`config.mk`:
```
export PLATFORM = ihp-sg13g2
export DESIGN_NAME = zcheck_sweep_ctrl
export DESIGN_NICKNAME = d
export VERILOG_FILES = /design/src/rtl/zcheck_sweep_ctrl.sv
export SDC_FILE = /design/constraint.sdc
export NUM_CORES = 1
export LEC_CHECK = 0
export BUFFER_PORTS_ARGS = -buffer_cell sg13g2_buf_2
export CAP_MARGIN = 10
export CORE_MARGIN = 20
export CORE_UTILIZATION = 55
export DETAILED_ROUTE_END_ITERATION = 10
export PLACE_DENSITY = 0.83
export SYNTH_ARGS = -nofsm -noshare
export SYNTH_HDL_FRONTEND = slang
export SYNTH_SLANG_ARGS = --single-unit
```
`constraint.sdc`:
```
create_clock -name clk -period 2.4 [get_ports clk]
set_input_delay 0.24 -clock clk [delete_from_list [all_inputs] [get_ports clk]]
set_output_delay 0.24 -clock clk [all_outputs]
set_load 0.05 [all_outputs]
```
`src/rtl/zcheck_sweep_ctrl.sv`:
```
// Sweeps a channel range through the front-end zcheck start/busy/done handshake, one channel at a time.
// Define ZSWEEP_TIMEOUT_EN to add a per-phase timeout with retry and failure bookkeeping.
module zcheck_sweep_ctrl #(
  parameter int CH_W      = 12,
  parameter int TIMEOUT   = 65535,
  parameter int MAX_RETRY = 2
) (
  input  logic            clk,
  input  logic            rstn,
  input  logic            sweep_start,
  input  logic            sweep_abort,
  input  logic [CH_W-1:0] ch_first,
  input  logic [CH_W-1:0] ch_last,
  input  logic            dev_busy,
  input  logic            dev_done,
  output logic            dev_start,
  output logic [CH_W-1:0] dev_channel,
  output logic            sweep_busy,
  output logic            sweep_done,
  output logic            sweep_aborted,
  output logic            ch_fail,
  output logic [CH_W-1:0] fail_channel,
  output logic [CH_W-1:0] fail_count
);

  localparam logic [2:0] S_IDLE   = 3'd0;
  localparam logic [2:0] S_ISSUE  = 3'd1;
  localparam logic [2:0] S_WAIT   = 3'd2;
  localparam logic [2:0] S_NEXT   = 3'd3;
  localparam logic [2:0] S_DRAIN  = 3'd4;
  localparam logic [2:0] S_FINISH = 3'd5;

  logic [2:0]      state_q, state_d;
  logic            dev_start_q, dev_start_d;
  logic [CH_W-1:0] chan_q, chan_d;
  logic [CH_W-1:0] last_q, last_d;
  logic            done_flag_q, done_flag_d;
  logic            busy_q, busy_d;
  logic            sweep_done_q, sweep_done_d;
  logic            aborted_q, aborted_d;
  logic            wait_fin;

  // A done pulse arriving in the same cycle that busy is already low completes WAIT at once.
  assign wait_fin = (done_flag_q | dev_done) & ~dev_busy;

`ifdef ZSWEEP_TIMEOUT_EN
  localparam int PH_W = (TIMEOUT > 1) ? $clog2(TIMEOUT) : 1;
  localparam int RT_W = (MAX_RETRY > 0) ? $clog2(MAX_RETRY + 1) : 1;

  logic [PH_W-1:0] phase_q, phase_d;
  logic [RT_W-1:0] retry_q, retry_d;
  logic            ch_fail_q, ch_fail_d;
  logic [CH_W-1:0] fail_chan_q, fail_chan_d;
  logic [CH_W-1:0] fail_cnt_q, fail_cnt_d;
  logic            timeout_hit;

  // Progress (handshake, completion, abort) always wins over an expiring phase.
  assign timeout_hit = (phase_q == PH_W'(TIMEOUT - 1)) && !sweep_abort &&
                       ((state_q == S_ISSUE && !dev_busy) || (state_q == S_WAIT && !wait_fin));
`endif

  always_comb begin
    // NOTE: every next-state signal gets a default first, so no path through the case infers a latch.
    state_d      = state_q;
    dev_start_d  = dev_start_q;
    chan_d       = chan_q;
    last_d       = last_q;
    done_flag_d  = done_flag_q;
    aborted_d    = aborted_q;
    sweep_done_d = 1'b0;
`ifdef ZSWEEP_TIMEOUT_EN
    phase_d     = '0;
    retry_d     = retry_q;
    ch_fail_d   = 1'b0;
    fail_chan_d = fail_chan_q;
    fail_cnt_d  = fail_cnt_q;
`endif
    case (state_q)
      S_IDLE: begin
        done_flag_d = 1'b0;
        if (sweep_start) begin
          chan_d    = ch_first;
          last_d    = ch_last;
          aborted_d = 1'b0;
`ifdef ZSWEEP_TIMEOUT_EN
          retry_d    = '0;
          fail_cnt_d = '0;
`endif
          if (ch_first > ch_last) begin
            state_d = S_FINISH;
          end else begin
            state_d     = S_ISSUE;
            dev_start_d = 1'b1;
          end
        end
      end
      S_ISSUE: begin
        if (sweep_abort) begin
          dev_start_d = 1'b0;
          state_d     = S_DRAIN;
        end else if (dev_busy) begin
          dev_start_d = 1'b0;
          state_d     = S_WAIT;
        end else begin
          dev_start_d = 1'b1;
`ifdef ZSWEEP_TIMEOUT_EN
          phase_d = phase_q + 1'b1;
`endif
        end
      end
      S_WAIT: begin
        if (sweep_abort) begin
          done_flag_d = 1'b0;
          state_d     = S_DRAIN;
        end else if (wait_fin) begin
          done_flag_d = 1'b0;
          state_d     = S_NEXT;
        end else begin
          done_flag_d = done_flag_q | dev_done;
`ifdef ZSWEEP_TIMEOUT_EN
          phase_d = phase_q + 1'b1;
`endif
        end
      end
      S_NEXT: begin
        if (sweep_abort) begin
          state_d = S_DRAIN;
        end else if (chan_q == last_q) begin
          // Compare before incrementing so an all-ones upper bound never wraps to zero.
          state_d = S_FINISH;
        end else begin
          chan_d      = chan_q + 1'b1;
          state_d     = S_ISSUE;
          dev_start_d = 1'b1;
`ifdef ZSWEEP_TIMEOUT_EN
          retry_d = '0;
`endif
        end
      end
      S_DRAIN: begin
        dev_start_d = 1'b0;
        if (!dev_busy) begin
          aborted_d = 1'b1;
          state_d   = S_FINISH;
        end
      end
      S_FINISH: begin
        sweep_done_d = 1'b1;
        state_d      = S_IDLE;
      end
      default: state_d = S_IDLE;
    endcase
`ifdef ZSWEEP_TIMEOUT_EN
    if (timeout_hit) begin
      dev_start_d = 1'b0;
      done_flag_d = 1'b0;
      phase_d     = '0;
      if (retry_q < RT_W'(MAX_RETRY)) begin
        retry_d = retry_q + 1'b1;
        state_d = S_ISSUE;
      end else begin
        ch_fail_d   = 1'b1;
        fail_chan_d = chan_q;
        if (fail_cnt_q != '1) fail_cnt_d = fail_cnt_q + 1'b1;
        state_d = S_NEXT;
      end
    end
`endif
  end

  assign busy_d = (state_d != S_IDLE);

  always_ff @(posedge clk) begin
    // NOTE: state registers use non-blocking assignments so every flop samples pre-edge values.
    if (!rstn) begin
      state_q      <= S_IDLE;
      dev_start_q  <= 1'b0;
      chan_q       <= '0;
      last_q       <= '0;
      done_flag_q  <= 1'b0;
      busy_q       <= 1'b0;
      sweep_done_q <= 1'b0;
      aborted_q    <= 1'b0;
    end else begin
      state_q      <= state_d;
      dev_start_q  <= dev_start_d;
      chan_q       <= chan_d;
      last_q       <= last_d;
      done_flag_q  <= done_flag_d;
      busy_q       <= busy_d;
      sweep_done_q <= sweep_done_d;
      aborted_q    <= aborted_d;
    end
  end

`ifdef ZSWEEP_TIMEOUT_EN
  always_ff @(posedge clk) begin
    if (!rstn) begin
      phase_q     <= '0;
      retry_q     <= '0;
      ch_fail_q   <= 1'b0;
      fail_chan_q <= '0;
      fail_cnt_q  <= '0;
    end else begin
      phase_q     <= phase_d;
      retry_q     <= retry_d;
      ch_fail_q   <= ch_fail_d;
      fail_chan_q <= fail_chan_d;
      fail_cnt_q  <= fail_cnt_d;
    end
  end

  assign ch_fail      = ch_fail_q;
  assign fail_channel = fail_chan_q;
  assign fail_count   = fail_cnt_q;
`else
  assign ch_fail      = 1'b0;
  assign fail_channel = '0;
  assign fail_count   = '0;
`endif

  assign dev_start     = dev_start_q;
  assign dev_channel   = chan_q;
  assign sweep_busy    = busy_q;
  assign sweep_done    = sweep_done_q;
  assign sweep_aborted = aborted_q;

endmodule

```
==> flow_summary.yaml, run 1 <==
pwr:
  comb_power_share_pct: 25.8
  switching_share_pct: 27.33
  p_per_area_nw_per_um2: 299.9
  p_leak_nw: 166.3
  seqPwrFrac_pct: 56.9
  p_int_w: 0.001077
  ir_drop_uv: 2705
  p_switching_w: 0.0004052
  pwr-share-clk_pct: 17.3
cells_and_area:
  fill_cells: 378
  seqCellArea_um2: 1568
  nets: 426
  final_cell_mix: "buf_2, a21oi_1, o21ai_1, dfrbpq_1, tiehi"
  insertedDiodeCount: 0
  area_growth_pct: 16.70
  final_layout_size_suffix_gt1_share_pct: 14.47
  layout_commonest_cell: "buf_2"
  multi_input_area_um2: 2241
timing:
  drv_slew: 0
  setup_tns_ns: 0
  fanout_violations: 0
  fin_crit_ns: 1.491
  whs_ns: 0.2046
  maxSlewHeadroom_pct: 90.50
  rsz0062_at_grt: "no"
  timing_worst_slew_pin_value_ns: 0.2381
  finalCritPeriodShare_pct: 62.14
  clock.fmax_mhz: 670.5
  skew_ns: 0.007903
  finalHoldViolCount: 0
  finalSetupViolCount: 0
yosys:
  synth_seq_area_share_pct: 37.00
  syn_avg_cell_area_um2: 13.71
  synthSimpleGateAreaFrac_pct: 26.04
  syn_inst: 309
  netlist_area_um2: 4237
  synth_xor_area_share_pct: 7.195
  synth_comb_area_leader: "simple AND/OR/NAND/NOR gates"
  synth-compound-area-share_pct: 16.23
  muxShareOfSynthArea_pct: 3.426
  synth_top_area_cell: "dfrbpq_1"
  yosysUniqueCellTypes: 33
  ys_ff_latch: 32
  synth_top_area_share_pct: 37.00
  synth_warnings: 1
  synth_area_leaders: "dfrbpq_1, a21oi_1, o21ai_1"
  ys.flop_type: "dfrbpq_1"
clock_tree:
  cts_hold_buffers: 0
  cts_resized: 0
  cts_setup_buffers: 0
  clock_latency_ns: 0.23
  path_clk_slew_ns: 0.04
  cts_max_level: 3
  cts_root_buf: "buf_4"
  tritoncts: "built"
  cts.sinks: 32
  cts_inserted_buffers: 9
  ctsLongestPathBuffers: 2
placement:
  place.gp.congestion: 0.5206
  io_buffer_count: 45
  place_hpwl_mm: 7.503
setup_path:
  worst_ep_arrival_time_ns: 1.58
  crit_required_ns: 2.49
  path_max_fanout: 8
  worstSetupPathType: "reg2reg"
  endpoint_kind: "register"
  startpoint_type: "register"
floorplan:
  num_tap_cells: 0
  die-area_um2: 16320
  die-width_um: 127.8
  core_um2: 7265
  die_h_um: 127.8
  start_util_pct: 58.32
  rows: 22
  top_level_ports: 71
detailed_routing:
  detail-route-antenna-nets: 0
  first_iter_violations: 181
  via_per_inst: 5.505
  wl_metal4_um: 228
  routed_wl_mm: 9.037
  wl_metal2_mm: 4.881
  dr_wl_metal3_mm: 3.927
  drc: 0
  wl_per_cell_um: 22.94
  vias: 2169
  dr.pass1.iters: 4
grt:
  grt_max_degree: 9
  grt_pass1_vias: 2124
  antenna_found_initial: 0
  gr-total-overflow: 0
  grt_util_all_layers_pct: 8.013
  grt_pass1_wl_mm: 14.06
run_status:
  status: "finished clean"
hold_path:
  worstHoldPathType: "in2reg"
job:
  maxCapViolCount: 0
-- path summary, 6_finish.rpt --
path	start	end	slack [ns]	depth (start not counted)
setup / recovery	state_q[0]$_SDFF_PN0_	dev_channel[8]$_SDFFE_PN0P_	0.91	7
hold / removal	rstn	sweep_done$_SDFF_PN0_	0.20	2
setup reg to reg	state_q[0]$_SDFF_PN0_	dev_channel[8]$_SDFFE_PN0P_	0.91	7
hold reg to reg	done_flag_q$_SDFFE_PN0P_	done_flag_q$_SDFFE_PN0P_	0.29	2
-- worst max-delay path, cell delays in order, from the launching register on --
cell	delay, ns
dfrbpq_1	0.24
nand3b_1	0.23
nand2b_1	0.14
nor4_2	0.20
or3_2	0.19
buf_1	0.17
o21ai_1	0.10
a21oi_1	0.09
-- layer usage --
| layer | share of wire (%) | track usage [%] | vias up |
|---|---|---|---|
| Metal5 | 0 | 0 | - |
| Metal4 | 2.5 | 0 | 0 |
| Metal3 | 43 | 12.06 | 41 |
| Metal2 | 54 | 21.12 | 967 |
| Metal1 | - | - | 1161 |
-- sequential cells by signal, summed over array words and instances (netlist names) --
signal	flops
sweep_aborted	1
state_q	3
dev_start	1
sweep_done	1
sweep_busy	1
dev_channel	12
last_q	12
done_flag_q	1
-- Yosys cell counts, types with 2 or more instances --
cell type	n
buf_1	35
a21oi_1	33
dfrbpq_1	32
o21ai_1	32
nor2_1	29
nand2b_1	18
xnor2_1	18
nor2b_1	16
and2_1	15
inv_1	11
nor3_1	11
mux2_1	8
nand2_1	8
a22oi_1	5
nand4_1	5
nand3_1	4
nor4_1	4
a221oi_1	3
buf_4	3
xor2_1	3
and4_1	2
buf_8	2
nand3b_1	2
-- area by class of cell --
type,instances,share of cell area (%)
clock buffers,9,2.642
flip-flops and latches,32,31.71
tie cells,57,8.367
repair buffers,62,10.75
multi-input cells,223,45.32
inverters,11,1.211
-- through the flow --
stage / util [%] / setup WS [ns] / cell area, µm² / power [W] / instances
after floorplan: - / 1.025 / 4636 / 0.001142 / 364
after global placement: 66.26 / 0.9793 / 4814 / 0.001222 / 385
after detailed placement: 66.26 / 0.9335 / 4814 / 0.001230 / 385
after CTS: 68.06 / 0.9286 / 4944 / 0.001487 / 394
after global routing: 68.06 / 0.7654 / 4944 / 0.001554 / 394
final: 68.06 / 0.9087 / 4944 / 0.001483 / 394
-- power groups by stage --
stage / Combinational, W / Clock, W / Sequential (W)
6_report: 0.000382 / 0.000256 / 0.000844
5_1_grt: 0.000414 / 0.000290 / 0.000850
4_1_cts: 0.000378 / 0.000264 / 0.000845
3_5_place_dp: 0.000378 / 0 / 0.000852
3_3_place_gp: 0.000372 / 0 / 0.000849
2_1_floorplan: 0.000252 / 0 / 0.000890
-- kinds of logic (layout without fill, tap and decap cells) --
group / after synthesis / after routing
flops: 32 / 32
simple gates: 121 / 121
mux: 8 / 8
xor+xnor: 21 / 21
other cells: 2 / 57
buf+inv: 52 / 82
compound gates: 73 / 73
Power figures use the tool's default switching activity.
==> run 2, diff against run 1 <==
ABC_AREA = 1   (was default)
CORE_UTILIZATION = 49   (was 55)
PLACE_DENSITY = 0.79   (was 0.83)
clock period = 1.3 ns   (was 2.4 ns; I/O delays follow)
==> run 2 against run 1 <==
Compared with the run above:
- die area up 5.6%
- final cell count is 13% higher
- first-iteration DRC count down 13%
- clock-buffer cell count increased by 7
- wire length is 0.62% higher
- final area grew 2.4%
- clock skew decreased by 0.00097 ns
- non-clock buffer count grew 13
- critical path depth up 4
==> flow_summary.yaml, run 2 <==
cells_and_area:
  fill_cells: 449
  post-route-cell-area_um2: 5064
  seqCellArea_um2: 1577
  nets: 471
  final_cell_mix: "buf_2, nand2_1, inv_1"
  insertedDiodeCount: 0
  layout_commonest_cell: "buf_2"
  layoutNonFillerInstCount: 446
  final_layout_size_suffix_gt1_share_pct: 18.83
  multi_input_area_um2: 1994
  area_growth_pct: 23.99
timing:
  finalSetupViolCount: 0
  skew_ns: 0.006932
  clock.fmax_mhz: 808.4
  drv_slew: 0
  finalCritPeriodShare_pct: 95.16
  maxSlewHeadroom_pct: 92.20
  fanout_violations: 0
  timing_worst_slew_pin_value_ns: 0.1955
  finalHoldViolCount: 0
  fin_crit_ns: 1.237
setup_path:
  worstSetupPathType: "reg2reg"
  crit_required_ns: 1.40
  path_max_fanout: 8
  startpoint_type: "register"
  worst_ep_arrival_time_ns: 1.33
  endpoint_kind: "register"
run_status:
  status: "finished clean"
floorplan:
  core_um2: 7887
  die-width_um: 131.3
  start_util_pct: 51.78
  top_level_ports: 71
  die-area_um2: 17240
  num_tap_cells: 0
  rows: 23
  die_h_um: 131.3
placement:
  placed_area_um2: 4794
  place_hpwl_mm: 7.626
  io_buffer_count: 45
  place.gp.congestion: 0.5490
  dp_cells: 424
yosys:
  syn_inst: 333
  ys_ff_latch: 32
  synth_area_leaders: "dfrbpq_1, a21oi_1, nand2_1"
  yosysUniqueCellTypes: 29
  synth_common_cells: "nand2_1, inv_1, nor2_1, a21oi_1, o21ai_1"
  netlist_area_um2: 4084
  syn_avg_cell_area_um2: 12.26
  synth_top_area_cell: "dfrbpq_1"
  synth_warnings: 1
  yosys.cell_count.top_type: "nand2_1"
  synth_seq_area_share_pct: 38.39
  synth_top_area_share_pct: 38.39
  ys.flop_type: "dfrbpq_1"
detailed_routing:
  first_iter_violations: 157
  drc: 0
  wl_per_cell_um: 20.39
  via_per_inst: 5.078
  vias: 2265
  dr.pass1.iters: 4
  detail-route-antenna-nets: 0
  routed_wl_mm: 9.093
clock_tree:
  cts_root_buf: "buf_4"
  path_clk_slew_ns: 0.04
  cts_max_level: 3
  ctsLongestPathBuffers: 2
  cts.sinks: 32
  tritoncts: "built"
  cts_inserted_buffers: 9
  cts_hold_buffers: 0
  clock_latency_ns: 0.23
pwr:
  ir_drop_uv: 4218
  p_leak_nw: 193.4
  p_per_area_nw_per_um2: 603.1
grt:
  grt_max_degree: 9
  grt_pass1_wl_mm: 14.16
  grt_util_all_layers_pct: 7.454
  gr-total-overflow: 0
  antenna_found_initial: 0
  grt_pass1_vias: 2307
job:
  maxCapViolCount: 0
hold_path:
  worstHoldPathType: "in2reg"
run 2: where the power goes:
part / internal [W] / switching [W]
registers: 0.00153 / 0.0000822
logic: 0.000282 / 0.000596
clock network: 0.000313 / 0.000248
run 2: cells by family after synthesis:
logic type	synth area share [%]
buffers and inverters	13.15
AOI/OAI and AO/OA	17.85
DFF	38.39
other	0.3554
xor gates and xnor gates	3.554
and+or+nand+nor	26.70
run 2: worst max-delay path, stage by stage, from the launching register on:
cell and delay (ns):
dfrbpq_1 0.19, inv_2 0.04, nand2_2 0.07, nor2_2 0.10, nand3_1 0.13, nor3_2 0.13
nand2_2 0.09, nand2_1 0.07, nor2b_2 0.05, buf_4 0.09, buf_1 0.08, a21oi_1 0.07
run 2: cell type report:
type / instances / share of cell area (%)
multi-input combinational: 220 / 39.38
sequential: 32 / 31.14
timing repair buffer: 75 / 12.61
tie: 57 / 8.169
inverter: 46 / 5.124
clock buffer: 16 / 3.583
run 2: final timing paths:
kind              depth (start not counted)  slack [ns]                     endpoint                   start
hold reg to reg                           2        0.29       dev_start$_SDFFE_PN0P_  dev_start$_SDFFE_PN0P_
setup / recovery                         11        0.06  dev_channel[1]$_SDFFE_PN0P_   state_q[2]$_SDFF_PN0_
setup reg to reg                         11        0.06  dev_channel[1]$_SDFFE_PN0P_   state_q[2]$_SDFF_PN0_
hold / removal                            3        0.09       last_q[9]$_SDFFE_PN0P_              ch_last[9]
run 2: repair_timing:
item / CTS / global route
endpoints found under the setup margin: 7 / 19
resized for setup: 2 / 11
setup buffers: 0 / 6
pin swaps: 0 / 3
run 2: stage by stage:
stage,total power [W],hold WS [ns],setup TNS [ns],setup slack [ns],utilization [%]
floorplan,0.002243,0.2295,0,0.02435,-
global placement,0.002449,0.2820,0,0.04889,60.78
detailed placement,0.002463,0.2796,-0.1227,-0.03468,60.78
CTS,0.003037,0.07627,0,0.03747,63.15
global route,0.003209,0.08078,-0.2482,-0.05281,64.21
finish,0.003054,0.08970,0,0.06298,64.21
run 2: metal layers:
metal / track usage, % / wire [µm]
Metal2: 18.17 / 4829
Metal3: 12.34 / 4118
Metal4: 0 / 146
Metal5: 0 / 0
==> run 3, diff against run 2 <==
==> constraint.sdc (replaced) <==
create_clock -name clk -period 1.05 [get_ports clk]
set_input_delay 0.2625 -clock clk [delete_from_list [all_inputs] [get_ports clk]]
set_output_delay 0.2625 -clock clk [all_outputs]
set_load 0.05 [all_outputs]
==> run 3 against run 2 <==
Compared with the run above:
- the run now ends with negative setup slack unresolved
- global-route usage increased by 1.0 points
- utilization increased by 14 points
- fmax fell by 2.8%
- wire length up 24%
- register-to-register slack lost 0.29 ns
- sequential share of layout area is 5.2 points lower
- combinational power grew 77%
- clock skew down 0.0035 ns
- via count up 24%
- final cell count increased by 22%
- final area is 21% higher
- largest power group unchanged
- highest routed layer unchanged
==> flow_summary.yaml, run 3 (synthesis results as in run 2) <==
placement:
  io_buffer_count: 45
  place_ws_ns: -0.2119
  place.gp.congestion: 0.5262
  placed_area_um2: 5489
  place_hpwl_mm: 8.462
floorplan:
  top_level_ports: 71
  rows: 23
  core_um2: 7887
  start_util_pct: 51.78
  die_h_um: 131.3
  die-area_um2: 17240
  num_tap_cells: 0
  die-width_um: 131.3
clock_tree:
  cts_inserted_buffers: 9
  tritoncts: "built"
  path_clk_slew_ns: 0.04
  cts_max_level: 3
  cts.sinks: 32
  ctsLongestPathBuffers: 2
  clock_latency_ns: 0.22
  cts_root_buf: "buf_4"
pwr:
  p_leak_nw: 146.6
  seqPwrFrac_pct: 47.2
  p_int_w: 0.002930
  p_per_area_nw_per_um2: 688.7
  pwr-share-clk_pct: 16.3
  p_switching_w: 0.001303
  ir_drop_uv: 4174
  switching_share_pct: 30.77
  comb_power_share_pct: 36.5
setup_path:
  path_cells: "inv_2, nand2_2, nor2_2, nand3_1, nor3_2, nand2_2, buf_1, nand3_1, buf_2, buf_1, nor2_1, nor2_1"
  worstSetupPathType: "reg2reg"
  path_max_fanout: 3
  max_stage_delay_ns: 0.20
  slowest_stage: "dfrbpq_2"
  startpoint_type: "register"
  crit_required_ns: 1.15
  worst_ep_arrival_time_ns: 1.37
  endpoint_kind: "register"
cells_and_area:
  area_growth_pct: 50.47
  final_cell_mix: "buf_1, buf_2, nand2_1"
  fin_util_pct: 77.92
  insertedDiodeCount: 0
  post-route-cell-area_um2: 6145
  nets: 571
  layout_commonest_cell: "buf_1"
  final_layout_size_suffix_gt1_share_pct: 24.04
timing:
  maxSlewHeadroom_pct: 92.47
  drv_slew: 0
  clock.fmax_mhz: 786.0
  fin_crit_ns: 1.272
  finalHoldViolCount: 0
  finalSetupViolCount: 27
  fin_ws_ns: -0.2222
  setup_tns_ns: -2.507
  rsz0062_at_grt: "yes"
  fanout_violations: 0
  timing_worst_slew_pin_value_ns: 0.1888
  skew_ns: 0.003394
  finalCritPeriodShare_pct: 121.2
detailed_routing:
  first_iter_violations: 248
  vias: 2798
  dr.pass1.iters: 4
  detail-route-antenna-nets: 0
  drc: 0
  via_per_inst: 5.134
  wl_metal4_um: 801
  wl_per_cell_um: 20.67
  dr_wl_metal3_mm: 4.185
  routed_wl_mm: 11.26
  wl_metal2_mm: 6.276
run_status:
  status: "finished, violations left"
  violations: "negative setup slack"
grt:
  grt_pass1_vias: 2529
  grt_max_degree: 9
  grt_pass1_wl_mm: 16.24
  antenna_found_initial: 0
  grt_util_all_layers_pct: 8.465
  gr-total-overflow: 0
job:
  maxCapViolCount: 0
hold_path:
  worstHoldPathType: "in2reg"
[run 3: cell count changes in the layout (fill, tap and decap cells not counted), sizes merged]
cell	change
buf	+99
[run 3: per-layer routing]
metal | GRT usage (%) | part of all wire, %
Metal2 | 23.79 | 56
Metal3 | 11.65 | 37
Metal4 | 0 | 7.1
Metal5 | 0 | 0
[run 3: worst paths after layout]
kind | endpoint | slack (ns) | startpoint | cells past startpoint
worst min register to register | sweep_aborted$_SDFFE_PN0P_ | 0.31 | sweep_aborted$_SDFFE_PN0P_ | 2
worst min-delay path | state_q[2]$_SDFF_PN0_ | 0.28 | rstn | 3
worst max register to register | dev_channel[6]$_SDFFE_PN0P_ | -0.22 | state_q[2]$_SDFF_PN0_ | 12
worst max-delay path | dev_channel[6]$_SDFFE_PN0P_ | -0.22 | state_q[2]$_SDFF_PN0_ | 12
[run 3: power groups by stage]
stage          clock network [W]  logic, W  registers, W
2_1_floorplan                  0  0.000604       0.00219
3_3_place_gp                   0   0.00121       0.00200
5_1_grt                 0.000746   0.00166       0.00201
3_5_place_dp                   0   0.00123       0.00201
6_report                0.000688   0.00155       0.00200
4_1_cts                 0.000705   0.00134       0.00199
[run 3: final cells by class]
| class | count | area [µm²] |
|---|---|---|
| Clock buffer | 15 | 174.2 |
| Fill cell | 382 | 1742 |
| Inverter | 46 | 272.2 |
| Multi-Input combinational cell | 220 | 2059 |
| Sequential cell | 32 | 1597 |
| Tie cell | 57 | 413.7 |
| Timing Repair Buffer | 175 | 1629 |
[run 3: repair_timing]
| item | in CTS | in global routing |
|---|---|---|
| pin swaps | 13 | 13 |
| hold buffers | 0 | 0 |
| setup buffers | 14 | 9 |
| setup endpoints to repair | 29 | 31 |
| gates resized for setup | 24 | 33 |
[run 3: stage by stage]
stage | cells | hold slack, ns | power [W]
3_3_place_gp | 511 | 0.2810 | 0.003212
4_1_cts | 537 | 0.2598 | 0.004033
5_1_grt | 545 | 0.2640 | 0.004414
2_1_floorplan | 388 | 0.2678 | 0.002798
3_5_place_dp | 511 | 0.2860 | 0.003241
6_report | 545 | 0.2770 | 0.004233
[run 3: worst max-delay path, delay by kind of cell (launching register included)]
family | cells | cell delay [ns]
simple gates | 8 | 0.62
buf+inv | 4 | 0.32
flops | 1 | 0.20
